<file path="config.mk">
export PLATFORM = asap7
export DESIGN_NAME = dmem_arbiter
export DESIGN_NICKNAME = d
export VERILOG_FILES = /design/src/rtl/dmem_arb_pkg.sv /design/src/rtl/arb_rr2.sv /design/src/rtl/dmem_arbiter.sv
export SDC_FILE = /design/constraint.sdc
export NUM_CORES = 1
export LEC_CHECK = 0
export ABC_CLOCK_PERIOD_IN_PS = 390
export BUFFER_PORTS_ARGS = -buffer_cell BUFx2_ASAP7_75t_R
export CORE_ASPECT_RATIO = 0.6
export CORE_MARGIN = 1.2
export CORE_UTILIZATION = 46
export CORNER = TC
export DETAILED_ROUTE_END_ITERATION = 10
export PLACE_DENSITY = 0.82
export SLEW_MARGIN = 0
export SYNTH_ARGS = -nofsm -noshare
export SYNTH_HDL_FRONTEND = slang
export SYNTH_SLANG_ARGS = --single-unit
</file>
<file path="constraint.sdc">
# times in ps, capacitances in fF
create_clock -name clk -period 390 [get_ports clk]
set_clock_uncertainty 15 [all_clocks]
set_input_delay 39 -clock clk [delete_from_list [all_inputs] [get_ports clk]]
set_output_delay 39 -clock clk [all_outputs]
set_load 5 [all_outputs]
</file>
<file path="src/rtl/dmem_arb_pkg.sv">
`default_nettype none
// ============================================================================
// Module   : dmem_arb_pkg
// Purpose  : Shared types and constants for the data-memory arbiter.
//            Arbiter state encoding, port index constants and default widths.
// Revision : 1.0 - initial release
// ============================================================================
package dmem_arb_pkg;

  // Arbiter ownership state
  typedef enum logic [1:0] {
    IDLE = 2'd0,
    OWN0 = 2'd1,
    OWN1 = 2'd2
  } arb_state_t;

  // Port indices into the grant/request vectors
  localparam int P_CORE = 0;
  localparam int P_DBG  = 1;

  // Default widths
  localparam int DEF_ADDR_W   = 32;
  localparam int DEF_DATA_W   = 32;
  localparam int DEF_MAX_LOCK = 8;

endpackage : dmem_arb_pkg
`default_nettype wire

</file>
<file path="src/rtl/arb_rr2.sv">
`default_nettype none
// ============================================================================
// Module   : arb_rr2
// Purpose  : Two-way round-robin pick. A lone requester always wins; on a
//            tie the port that was NOT granted last wins.
// Ports    : i_req  [1:0] request vector (bit P_CORE / P_DBG)
//            i_last       index of the port granted most recently
//            o_gnt  [1:0] one-hot (or zero) grant
// Revision : 1.0 - initial release
// ============================================================================
module arb_rr2
  import dmem_arb_pkg::*;
(
  input  logic [1:0] i_req,
  input  logic       i_last,
  output logic [1:0] o_gnt
);

  always_comb begin
    o_gnt = 2'b00;
    if (i_req == 2'b11) begin
      if (i_last) o_gnt[P_CORE] = 1'b1;
      else        o_gnt[P_DBG]  = 1'b1;
    end else begin
      // Zero or one requester: the request vector is already the grant.
      o_gnt = i_req;
    end
  end

endmodule : arb_rr2
`default_nettype wire

</file>
<file path="src/rtl/dmem_arbiter.sv">
`default_nettype none
// ============================================================================
// Module   : dmem_arbiter
// Purpose  : Shares one combinational-read data memory between the core
//            load/store path (port 0) and a debug/loader master (port 1).
//            One access per cycle, round-robin fairness, bounded lock for
//            bursts, registered per-port response one cycle after grant.
// Ports    : clk, rst (async, active-low)
//            reqN_i/weN_i/lockN_i/addrN_i/wdataN_i   request side, N = 0,1
//            gntN_o (combinational), rvalidN_o/rdataN_o (registered)
//            stall0_o                                 core PC hold
//            mem_we_o/mem_addr_o/mem_wdata_o/mem_rdata_i  DataMem side
// Revision : 1.0 - initial release
// ============================================================================
module dmem_arbiter
  import dmem_arb_pkg::*;
#(
  parameter int ADDR_W   = DEF_ADDR_W,
  parameter int DATA_W   = DEF_DATA_W,
  parameter int MAX_LOCK = DEF_MAX_LOCK
) (
  input  logic              clk,
  input  logic              rst,
  input  logic              req0_i,
  input  logic              we0_i,
  input  logic              lock0_i,
  input  logic [ADDR_W-1:0] addr0_i,
  input  logic [DATA_W-1:0] wdata0_i,
  input  logic              req1_i,
  input  logic              we1_i,
  input  logic              lock1_i,
  input  logic [ADDR_W-1:0] addr1_i,
  input  logic [DATA_W-1:0] wdata1_i,
  output logic              gnt0_o,
  output logic              gnt1_o,
  output logic              rvalid0_o,
  output logic              rvalid1_o,
  output logic [DATA_W-1:0] rdata0_o,
  output logic [DATA_W-1:0] rdata1_o,
  output logic              stall0_o,
  output logic              mem_we_o,
  output logic [ADDR_W-1:0] mem_addr_o,
  output logic [DATA_W-1:0] mem_wdata_o,
  input  logic [DATA_W-1:0] mem_rdata_i
);

  localparam int CNT_W = $clog2(MAX_LOCK);
  localparam logic [CNT_W-1:0] C_CNT_MAX = CNT_W'(MAX_LOCK - 1);
  localparam logic [CNT_W-1:0] C_CNT_ONE = CNT_W'(1);

  arb_state_t       r_state, w_state_nxt;
  logic             r_last, w_last_nxt;
  logic [CNT_W-1:0] r_lock_cnt, w_lock_cnt_nxt;
  logic [1:0]       w_rr_gnt;
  logic [1:0]       w_gnt;
  logic             w_we;
  logic [CNT_W-1:0] w_cnt0, w_cnt1;

  arb_rr2 u_rr (
    .i_req  ({req1_i, req0_i}),
    .i_last (r_last),
    .o_gnt  (w_rr_gnt)
  );

  // Grant: a held lock overrides round-robin; a dropped lock falls through
  // to normal arbitration in the same cycle.
  always_comb begin
    w_gnt = w_rr_gnt;
    if (r_state == OWN0 && req0_i)      w_gnt = 2'b01;
    else if (r_state == OWN1 && req1_i) w_gnt = 2'b10;
  end

  // The running count belongs only to the current owner; a port taking the
  // bus fresh starts its own burst from zero.
  assign w_cnt0 = (r_state == OWN0) ? r_lock_cnt : '0;
  assign w_cnt1 = (r_state == OWN1) ? r_lock_cnt : '0;

  always_comb begin
    w_state_nxt    = IDLE;
    w_lock_cnt_nxt = '0;
    w_last_nxt     = r_last;
    if (w_gnt[P_CORE]) begin
      w_last_nxt = 1'b0;
      if (lock0_i && w_cnt0 < C_CNT_MAX) begin
        w_state_nxt    = OWN0;
        w_lock_cnt_nxt = (r_state == OWN0) ? r_lock_cnt + C_CNT_ONE : C_CNT_ONE;
      end
    end else if (w_gnt[P_DBG]) begin
      w_last_nxt = 1'b1;
      if (lock1_i && w_cnt1 < C_CNT_MAX) begin
        w_state_nxt    = OWN1;
        w_lock_cnt_nxt = (r_state == OWN1) ? r_lock_cnt + C_CNT_ONE : C_CNT_ONE;
      end
    end
  end

  // Memory-side mux; idle bus drives zeros.
  always_comb begin
    w_we        = 1'b0;
    mem_addr_o  = '0;
    mem_wdata_o = '0;
    if (w_gnt[P_CORE]) begin
      w_we        = we0_i;
      mem_addr_o  = addr0_i;
      mem_wdata_o = wdata0_i;
    end else if (w_gnt[P_DBG]) begin
      w_we        = we1_i;
      mem_addr_o  = addr1_i;
      mem_wdata_o = wdata1_i;
    end
  end

  // Write enable is gated by reset so no store reaches memory while held.
  assign mem_we_o = w_we & rst;
  assign gnt0_o   = w_gnt[P_CORE];
  assign gnt1_o   = w_gnt[P_DBG];
  assign stall0_o = req0_i & ~w_gnt[P_CORE];

  // last=1 out of reset so port 0 wins the first tie.
  always_ff @(posedge clk or negedge rst) begin
    if (!rst) begin
      r_state    <= IDLE;
      r_last     <= 1'b1;
      r_lock_cnt <= '0;
      rvalid0_o  <= 1'b0;
      rvalid1_o  <= 1'b0;
      rdata0_o   <= '0;
      rdata1_o   <= '0;
    end else begin
      r_state    <= w_state_nxt;
      r_last     <= w_last_nxt;
      r_lock_cnt <= w_lock_cnt_nxt;
      rvalid0_o  <= w_gnt[P_CORE];
      rvalid1_o  <= w_gnt[P_DBG];
      if (w_gnt[P_CORE] && !we0_i) rdata0_o <= mem_rdata_i;
      if (w_gnt[P_DBG]  && !we1_i) rdata1_o <= mem_rdata_i;
    end
  end

`ifndef SYNTHESIS
  // A pending, ungranted request must not change until it is granted.
  a_hold0 : assert property (@(posedge clk) disable iff (!rst)
    (req0_i && !gnt0_o) |=> (req0_i && we0_i == $past(we0_i) &&
      addr0_i == $past(addr0_i) && wdata0_i == $past(wdata0_i)));
  a_hold1 : assert property (@(posedge clk) disable iff (!rst)
    (req1_i && !gnt1_o) |=> (req1_i && we1_i == $past(we1_i) &&
      addr1_i == $past(addr1_i) && wdata1_i == $past(wdata1_i)));
`endif

endmodule : dmem_arbiter
`default_nettype wire

</file>
### Word-level counts from Yosys, hierarchy flattened

Index checks and enable logic that the tools add are counted.
Widths: inputs -> output; s select.

* bits in registers: 72

* eq/ne operators: 3
* add/sub/neg operators: 1
* mux-type cells: 25
* $lt $le $gt $ge: 2
* bitwise operators: 3
* reduce and logical (&&, ||, !) cells: 9

Operator list (count)
* $mux 32: 4
* $mux 3: 8
* $mux 2: 6
* $mux 1: 7
* $logic_and 1x1->1: 6
* $lt 3x3->1 const B: 2
* $eq 2x2->1 const B: 2
* $add 3x1->3 const B: 1
* $and 1x1->1: 2
* $eq 2x1->1 const B: 1
* $logic_not 1->1: 2
* $reduce_bool 2->1: 1
* $not 1->1: 1

### Logic depth before layout (Yosys ltp)

Gate-level depths: netlist of run 1.

* depth in word-level cells: 7
* depth in mapped cells: 7
* gate-level depth less buffers: 4

### Hierarchy

Synthesis of run 1 repeated with hierarchy kept, for this count alone.

* cells, all modules: 428
* area, all modules: 60.303 um^2

By module, submodules not included
* dmem_arbiter: instances 1, area an instance 60.026 um^2, cells each 425
* arb_rr2: instances 1, area an instance 0.277 um^2, cells each 3

### Least setup slack after synthesis of run 1

OpenSTA, ideal clock, no wires.

* kind: flip-flop to output port
* start: reg r_state[1]
* end: out mem_addr_o[0]
* path slack: 82.1 ps
* arrival: 253.9 ps
* stages on the path, launching flop included: 7
* required time: 336.0 ps
* path buffers: 2
* cells stage by stage: DFFASRHQNx1 INVx2 AO211x2 AND3x2 BUFx6f BUFx12f AO22x2

* word-level cells in the longest chain between the ends: 6
* elaborated cells between the ends (all ways): 8
* classes of those cells: 2 x eq/ne; 4 x mux; 2 x reduce/logical

RTL lines
* start, declared: line dmem_arbiter.sv:51 `arb_state_t r_state, w_state_nxt;`
* start signal, assigned: line dmem_arbiter.sv:130 `r_state <= w_state_nxt;`
* $eq 2x2->1: line dmem_arbiter.sv:70 `else if (r_state == OWN1 && req1_i) w_gnt = 2'b10;`
* $logic_and 1x1->1: line dmem_arbiter.sv:70
* $mux 2: line dmem_arbiter.sv:70
* $mux 2 *: line dmem_arbiter.sv:69 `if (r_state == OWN0 && req0_i) w_gnt = 2'b01;`
* $mux 32: line dmem_arbiter.sv:106 `end else if (w_gnt[P_DBG]) begin`
* $mux 32 *: line dmem_arbiter.sv:102 `if (w_gnt[P_CORE]) begin`
* end, declared: line dmem_arbiter.sv:42 `output logic [ADDR_W-1:0] mem_addr_o,`

Every way passes the cells marked *; elsewhere a longest branch is shown, timed or not.

### Final worst setup path of run 1

* start: reg r_state[1]
* end: out mem_addr_o[8]

Same word-level chain as after synthesis.

==> flow_summary.json, run 1 <==
{
  "status": "completed",
  "p_per_area_nw_per_um2": 8850,
  "synth_cells": 423,
  "fin_ws_ps": 2.32,
  "cp_slowest_stage_delay_ps": 72,
  "cts-root-buf": "BUFx4",
  "io_pins": 302,
  "final_hold_viol_count": 0,
  "synth_area_sq_um": 63.0,
  "fmax_ghz": 2.58,
  "cts_inserted_buffers": 9,
  "yosysMostFrequentCell": "DFFASRHQNx1",
  "final_max_slew_viol_count": 0,
  "std_cell_rows": 33,
  "nets": 949,
  "drt_first_pass_iters": 3,
  "num_vias": 6405,
  "worstMarginPinSlew_ps": 177,
  "critPathKind": "reg2out",
  "regArea_sq_um": 27.3,
  "die_w_microns": 17.5,
  "yosys.area.top_type_share_pct": 43.3,
  "routed_wl_mm": 2.23,
  "reg2regPathDepth": 7,
  "worstPathCellList": "BUFx3 > OR3x1 > AND3x2 > BUFx16f > AO22x2 > BUFx2",
  "path_buf_inv": 3,
  "slew_headroom_pct": 44.6,
  "m3_wirelength_microns": 871,
  "synth_cell_types": 30,
  "dp_cells": 825,
  "wl_m4_microns": 442,
  "cts_tree": "done",
  "path_clk_slew_ps": 22,
  "cts_buffer_depth": 2,
  "multiInputGateArea_sq_um": 27.7,
  "dp.final_hpwl_mm": 1.71,
  "dieArea_sq_um": 201,
  "ys_seq_area_share_pct": 43.3,
  "synth_commonest_cells": "DFFASRHQNx1, INVx1, OA21x2",
  "grt_max_degree": 71,
  "yosys.area.top_type": "DFFASRHQNx1",
  "grt_pass1_wl_mm": 3.26,
  "wl_m2_microns": 721,
  "hp-class": "in2async",
  "cts_htree_levels": 3,
  "placed_cell_area_sq_um": 86.4,
  "layout_min_cycle_time_ps": 388,
  "setup_viol": 0,
  "synthTopCellsByArea": "DFFASRHQNx1, AO22x2, OR5x1, OA21x2, INVx1",
  "worstPathRequired_ps": 336,
  "place.gp.congestion": 0.666,
  "post-route-period-util_pct": 99.4,
  "setup.worst_path.start_class": "flop",
  "fill_cells": 743,
  "drtAntennaViolNets": 0,
  "grt_usage_pct": 12.8,
  "arrival_ps": 334,
  "p_leak_nw": 64.9,
  "viasPerCell": 7.52,
  "slowest_stage": "DFFASRHQNx1",
  "fin_cells": 852,
  "synth_seq_cells": 72,
  "crit_path_end_kind": "output port",
  "dp_slack_ps": 47.3,
  "die_h_microns": 11.5,
  "rr_startpoint": "r_state[0]$_DFF_PN0_",
  "path_max_fanout": 66,
  "cts_sinks": 72,
  "r2r_end": "rdata0_o[27]$_DFFE_PN0P_",
  "insertion_delay_ps": 62,
  "vdd_drop_max_mv": 2.79,
  "syn_to_final_growth_pct": 42.4,
  "cap_violations": 0,
  "portBuffers": 301,
  "crit_family": "buffers and inverters",
  "num_antenna_cells": 0,
  "async_flop_share_pct": 100,
  "design_area_sq_um": 89.8,
  "post_drt_wl_per_cell_microns": 2.62,
  "hold_slack_ps": 5.32,
  "finish.utilization_pct": 66.9,
  "drive_gt1_share_pct": 62.1,
  "ys.flop_type": "DFFASRHQNx1",
  "core_sq_um": 134,
  "p_total_mw": 0.794,
  "rrSetupSlack_ps": 91,
  "grt_pass1_vias": 5602,
  "ys_warn_count": 1,
  "fin_tns_setup_ps": 0,
  "grt.overflow.total": 0,
  "drc_errors": 0,
  "drt_iter0_markers": 149,
  "initial_core_util_pct": 47.0,
  "synth_area_per_cell_sq_um": 0.149
}
==> flip-flops by register name (all words and copies together), names as in the netlist <==
signal and flops:
r_last 1, r_lock_cnt 3, r_state 2, rdata0_o 32, rdata1_o 32, rvalid0_o 1
rvalid1_o 1
==> routing by layer <==
layer / share of wire, % / global-route usage, % / vias up
M7: 0 / 0 / -
M6: 0 / 0 / 0
M5: 8.7 / 5.74 / 0
M4: 20 / 8.84 / 215
M3: 39 / 20.4 / 753
M2: 32 / 29.3 / 3215
M1: - / - / 2222
==> final cells by class <==
type | count | share of cell area [%]
flip-flops and latches | 72 | 30.4
well taps | 66 | 2.14
inverters | 73 | 3.69
multi-input cells | 231 | 30.9
clock inverters | 1 | 0.0975
clock buffers | 15 | 1.92
tie cells | 72 | 3.51
repair buffers | 322 | 27.3
==> cells in the final DEF, fill, tap and decap left out, drive strengths merged, types with 5 or more instances in the layout <==
cell type | Yosys | layout
AND2 | 7 | 7
INV | 73 | 74
TIEHI | 1 | 72
AND3 | 6 | 6
OR5 | 64 | 64
BUF | 46 | 337
OA21 | 66 | 66
OR3 | 5 | 5
DFFASRHQN | 72 | 72
AO22 | 64 | 64
==> what timing repair did <==
| action | CTS | global route |
|---|---|---|
| pin swaps | 0 | 12 |
| setup buffers | 1 | 6 |
| hold buffers | 3 | 0 |
| gates cloned | 0 | 1 |
| endpoints found under the hold margin | 2 | 0 |
| gates resized for setup | 5 | 11 |
| endpoints found under the setup margin | 65 | 65 |
==> power by group <==
group          switching (mW)  internal, mW  total [mW]
clock network          0.0736        0.0799       0.154
logic                   0.226         0.155       0.381
registers              0.0132         0.246       0.259
==> worst min-delay path, stage by stage <==
cell and delay, ps:
BUFx2 13, BUFx2 16, BUFx2 22, BUFx2 22
==> how the worst max path moves through the flow <==
stage | cells after the start | slack, ps | from | end
final | 6 | 2 | r_state[1]$_DFF_PN0_ | mem_addr_o[8]
after CTS | 6 | 5 | r_state[1]$_DFF_PN0_ | mem_addr_o[29]
after global placement | 6 | 53 | r_state[0]$_DFF_PN0_ | mem_addr_o[18]
after detailed placement | 6 | 47 | r_state[0]$_DFF_PN0_ | mem_addr_o[8]
after global routing | 6 | -3 | r_state[1]$_DFF_PN0_ | mem_addr_o[13]
after floorplan | 6 | 82 | r_state[1]$_DFF_PN0_ | mem_addr_o[0]
==> cell families (layout without fill, tap and decap cells) <==
kind of cell / count (synthesis) / after routing / share of synthesized area (%)
AOI/OAI and AO/OA: 142 / 142 / 28.4
xor gates and xnor gates: 1 / 1 / 0.254
buffers and inverters: 119 / 411 / 12.7
DFF: 72 / 72 / 43.3
other: 1 / 72 / 0.0694
and+or+nand+nor: 88 / 88 / 15.3
Note: power is estimated with default switching activity, not from simulation.
==> run 2: changes to the inputs <==
--- a/config.mk
+++ b/config.mk
@@ -7,13 +7,15 @@
 export LEC_CHECK = 0
 export ABC_CLOCK_PERIOD_IN_PS = 390
 export BUFFER_PORTS_ARGS = -buffer_cell BUFx2_ASAP7_75t_R
+export CELL_PAD_IN_SITES_DETAIL_PLACEMENT = 1
+export CELL_PAD_IN_SITES_GLOBAL_PLACEMENT = 1
 export CORE_ASPECT_RATIO = 0.6
 export CORE_MARGIN = 1.2
-export CORE_UTILIZATION = 46
+export CORE_UTILIZATION = 34
 export CORNER = TC
 export DETAILED_ROUTE_END_ITERATION = 10
 export PLACE_DENSITY = 0.82
-export SLEW_MARGIN = 0
+export SLEW_MARGIN = 20
 export SYNTH_ARGS = -nofsm -noshare
 export SYNTH_HDL_FRONTEND = slang
 export SYNTH_SLANG_ARGS = --single-unit
==> flow_summary.json, run 2 (synthesized netlist as in run 1, its figures left out) <==
{
  "die_w_microns": 20.0,
  "cts-root-buf": "BUFx4",
  "drive_gt1_share_pct": 62.6,
  "worstPathRequired_ps": 336,
  "std_cell_rows": 38,
  "path_clk_slew_ps": 23,
  "m3_wirelength_microns": 953,
  "cts_inserted_buffers": 9,
  "cts_buffer_depth": 2,
  "fmax_ghz": 2.60,
  "cap_violations": 0,
  "grt.overflow.total": 0,
  "design_area_sq_um": 91.1,
  "drtAntennaViolNets": 0,
  "dp.final_hpwl_mm": 1.95,
  "die_h_microns": 12.9,
  "placed_cell_area_sq_um": 86.8,
  "num_antenna_cells": 0,
  "drt_first_pass_iters": 4,
  "path_max_fanout": 66,
  "crit_path_end_kind": "output port",
  "cts_htree_levels": 3,
  "viasPerCell": 7.41,
  "nets": 955,
  "grt_pass1_wl_mm": 3.58,
  "arrival_ps": 330,
  "vdd_drop_max_mv": 2.22,
  "p_per_area_nw_per_um2": 8850,
  "core_sq_um": 180,
  "reg_top3": "rdata0_o x32, rdata1_o x32, r_lock_cnt x3",
  "post-route-period-util_pct": 98.6,
  "portBuffers": 301,
  "hp-class": "in2reg",
  "syn_to_final_growth_pct": 44.5,
  "min_from": "req0_i",
  "io_pins": 302,
  "post_drt_wl_per_cell_microns": 2.89,
  "grt_max_degree": 73,
  "finish.utilization_pct": 50.7,
  "layout_min_cycle_time_ps": 384,
  "critPathLaunch": "r_state[1]$_DFF_PN0_",
  "wl_m2_microns": 926,
  "place.gp.congestion": 0.635,
  "drc_errors": 0,
  "setup.worst_path.start_class": "flop",
  "p_leak_nw": 66.9,
  "final_max_slew_viol_count": 0,
  "slew_headroom_pct": 38.8,
  "rr_startpoint": "r_state[1]$_DFF_PN0_",
  "drt_iter0_markers": 155,
  "final_cell_mix": "BUFx2, DFFASRHQNx1, TIEHIx1",
  "final_hold_viol_count": 0,
  "critPathKind": "reg2out",
  "routed_wl_mm": 2.51,
  "dieArea_sq_um": 259,
  "cts_tree": "done",
  "insertion_delay_ps": 62,
  "grt_pass1_vias": 6155,
  "grt_usage_pct": 11.0,
  "wl_m4_microns": 348,
  "fill_cells": 1308,
  "worstMarginPinSlew_ps": 196,
  "cts_sinks": 72,
  "setup_viol": 0,
  "layout_commonest_cell": "BUFx2",
  "num_vias": 6433,
  "initial_core_util_pct": 35.1,
  "status": "completed"
}
-- run 2: cell types whose count changed in the layout (fill, tap and decap cells not counted), sizes merged --
cell	before	now
BUF	337	341
INV	74	76
-- run 2: area by class of cell --
type	instances	area, sq um	area share, %
clock buffers	13	1.57	1.73
clock inverters	3	0.262	0.288
inverters	73	3.31	3.63
multi-input cells	231	27.9	30.6
flip-flops and latches	72	27.3	30.0
well taps	76	2.22	2.43
tie cells	72	3.15	3.46
repair buffers	328	25.4	27.9
-- run 2: power breakdown --
group | internal [mW] | switching [mW]
Clock | 0.0777 | 0.0802
Sequential | 0.246 | 0.0134
Combinational | 0.159 | 0.230
Total | 0.483 | 0.323
-- run 2: stage by stage --
stage | power, mW | hold WS, ps | instances | setup TNS (ps) | setup WS [ps]
2_1_floorplan | 0.525 | -2.67 | 494 | 0 | 82.1
6_report | 0.806 | 3.42 | 868 | 0 | 5.54
3_5_place_dp | 0.643 | 57.3 | 836 | 0 | 42.8
5_1_grt | 0.831 | 0.555 | 868 | -101 | -5.23
4_1_cts | 0.800 | 2.34 | 856 | 0 | 0.331
3_3_place_gp | 0.639 | 57.4 | 836 | 0 | 53.1
-- run 2: final timing paths --
check / to / slack (ps) / cells after the start
min in group asynchronous: rdata0_o[7]$_DFFE_PN0P_ / 7 / 4
worst max register to register: rdata1_o[25]$_DFFE_PN0P_ / 77 / 6
max in group asynchronous: r_last$_DFFE_PN1P_ / 236 / 4
worst max-delay path: mem_addr_o[6] / 6 / 6
worst min register to register: rdata0_o[28]$_DFFE_PN0P_ / 56 / 2
worst min-delay path: r_last$_DFFE_PN1P_ / 3 / 3
-- run 2: worst max-delay path: stages, from the launching register on --
cell and delay [ps]:
DFFASRHQNx1 69, BUFx3 31, OR3x1 37, AND3x2 27, BUFx16f 28, AO22x2 35
BUFx2 27
-- run 2: routing by layer --
metal	vias up	track usage, %
M5	2	6.05
M6	0	0
M2	3322	25.7
M1	2234	-
M3	623	17.8
M4	252	5.68
M7	-	0
-- run 2: what timing repair did --
item | CTS | global route
endpoints found under the hold margin | 35 | 7
gates cloned | 0 | 1
hold buffers | 2 | 1
setup buffers | 2 | 10
pin swaps | 0 | 46
resized for setup | 5 | 33
setup endpoints to repair | 67 | 65
==> run 3: changes to the inputs <==
--- a/config.mk
+++ b/config.mk
@@ -15,6 +15,7 @@
 export CORNER = TC
 export DETAILED_ROUTE_END_ITERATION = 10
 export PLACE_DENSITY = 0.82
+export RECOVER_POWER = 25
 export SLEW_MARGIN = 20
 export SYNTH_ARGS = -nofsm -noshare
 export SYNTH_HDL_FRONTEND = slang
==> flow_summary.json, run 3 (synthesized netlist as in run 1, its figures left out) <==
{
  "status": "complete, but fails checks",
  "violations": "slew limit",
  "dp.final_hpwl_mm": 1.95,
  "syn_to_final_growth_pct": 44.4,
  "initial_core_util_pct": 35.1,
  "crit_path_end_kind": "output port",
  "final_max_slew_viol_count": 73,
  "final_cell_mix": "BUFx2, DFFASRHQNx1, TIEHIx1",
  "r2r_end": "rdata1_o[25]$_DFFE_PN0P_",
  "setup_viol": 0,
  "arrival_ps": 330,
  "min_from": "req0_i",
  "post_drt_wl_per_cell_microns": 2.89,
  "fmax_ghz": 2.60,
  "drc_errors": 0,
  "cts-root-buf": "BUFx4",
  "drtAntennaViolNets": 0,
  "p_leak_nw": 66.8,
  "cap_violations": 0,
  "io_pins": 302,
  "die_w_microns": 20.0,
  "dieArea_sq_um": 259,
  "cts_buffer_depth": 2,
  "place.gp.congestion": 0.635,
  "core_sq_um": 180,
  "wl_m2_microns": 928,
  "cts_tree": "done",
  "fill_cells": 1309,
  "grt_usage_pct": 11.0,
  "p_per_area_nw_per_um2": 8860,
  "setup.worst_path.start_class": "flop",
  "critPathKind": "reg2out",
  "viasPerCell": 7.41,
  "wl_m4_microns": 347,
  "cts_inserted_buffers": 9,
  "layout_commonest_cell": "BUFx2",
  "final_hold_viol_count": 0,
  "fin_tns_setup_ps": 0,
  "p_total_mw": 0.806,
  "num_antenna_cells": 0,
  "grt.overflow.total": 0,
  "grt_pass1_vias": 6155,
  "dp_slack_ps": 42.8,
  "vdd_drop_max_mv": 2.22,
  "multiInputGateArea_sq_um": 27.9,
  "num_vias": 6434,
  "insertion_delay_ps": 62,
  "slew_headroom_pct": -14.4,
  "grt_max_degree": 73,
  "whs_path_depth": 3,
  "rr_startpoint": "r_state[1]$_DFF_PN0_",
  "std_cell_rows": 38,
  "die_h_microns": 12.9,
  "fin_ws_ps": 5.54,
  "min_to": "r_last$_DFFE_PN1P_",
  "nets": 955,
  "reg2regPathDepth": 6,
  "worstMarginPinSlew_ps": 366,
  "drt_iter0_markers": 155,
  "cts_htree_levels": 3,
  "hold_slack_ps": 3.42,
  "layout_min_cycle_time_ps": 384,
  "m3_wirelength_microns": 954,
  "worstPathRequired_ps": 336,
  "path_clk_slew_ps": 23,
  "reg_top3": "rdata0_o x32, rdata1_o x32, r_lock_cnt x3",
  "drive_gt1_share_pct": 62.6,
  "portBuffers": 301,
  "cts_sinks": 72,
  "grt_pass1_wl_mm": 3.58,
  "post-route-period-util_pct": 98.6,
  "drt_first_pass_iters": 4,
  "hp-class": "in2reg",
  "rrSetupSlack_ps": 77,
  "routed_wl_mm": 2.51,
  "regArea_sq_um": 27.3,
  "path_max_fanout": 66
}
-- run 3: changes by cell type in the layout (fill, tap and decap cells not counted) --
cell and delta:
BUFx6f -1, BUFx2 +1
-- run 3: worst max-delay path: stages, from the launching register on --
cell	delay [ps]
DFFASRHQNx1	69
BUFx3	31
OR3x1	37
AND3x2	27
BUFx16f	28
AO22x2	35
BUFx2	27
-- run 3: worst max path at each step --
stage	startpoint	end	slack, ps	cells after the start
6_report	r_state[1]$_DFF_PN0_	mem_addr_o[6]	6	6
5_1_grt	r_state[1]$_DFF_PN0_	mem_addr_o[16]	-5	6
4_1_cts	r_state[1]$_DFF_PN0_	mem_wdata_o[23]	0.3	6
3_5_place_dp	r_state[0]$_DFF_PN0_	mem_wdata_o[23]	43	6
3_3_place_gp	r_state[0]$_DFF_PN0_	mem_addr_o[13]	53	6
2_1_floorplan	r_state[1]$_DFF_PN0_	mem_addr_o[0]	82	6
-- run 3: report_power, final --
group	switching [mW]	total [mW]	internal, mW
logic	0.230	0.389	0.159
registers	0.0134	0.260	0.246
clock network	0.0801	0.158	0.0777
total	0.323	0.806	0.483
-- run 3: per-layer routing --
| metal | vias up | part of all wire (%) | GRT usage (%) |
|---|---|---|---|
| M6 | 0 | 0 | 0 |
| M3 | 621 | 38 | 17.8 |
| M1 | 2234 | - | - |
| M4 | 252 | 14 | 5.68 |
| M2 | 3325 | 37 | 25.7 |
| M5 | 2 | 11 | 6.05 |
| M7 | - | 0 | 0 |
-- run 3: final cells by class --
class	instances	share of cell area [%]
flip-flops and latches	72	30.0
clock inverters	3	0.288
repair buffers	328	27.9
tie cells	72	3.46
inverters	73	3.64
clock buffers	13	1.73
well taps	76	2.43
multi-input cells	231	30.6
-- run 3: repair_timing --
| action | CTS | global route |
|---|---|---|
| gates resized for setup | 5 | 33 |
| gates cloned | 0 | 1 |
| endpoints found under the hold margin | 35 | 7 |
| endpoints found under the setup margin | 67 | 65 |
| pin swaps | 0 | 46 |
| hold buffers | 2 | 1 |
| setup buffers | 2 | 10 |
-- run 3: through the flow --
step	util (%)	std cells	cell area, sq um
floorplan	-	494	66.1
global placement	48.4	836	86.8
detailed placement	48.4	836	86.8
CTS	49.7	856	89.2
global route	50.7	868	91.0
finish	50.7	868	91.0
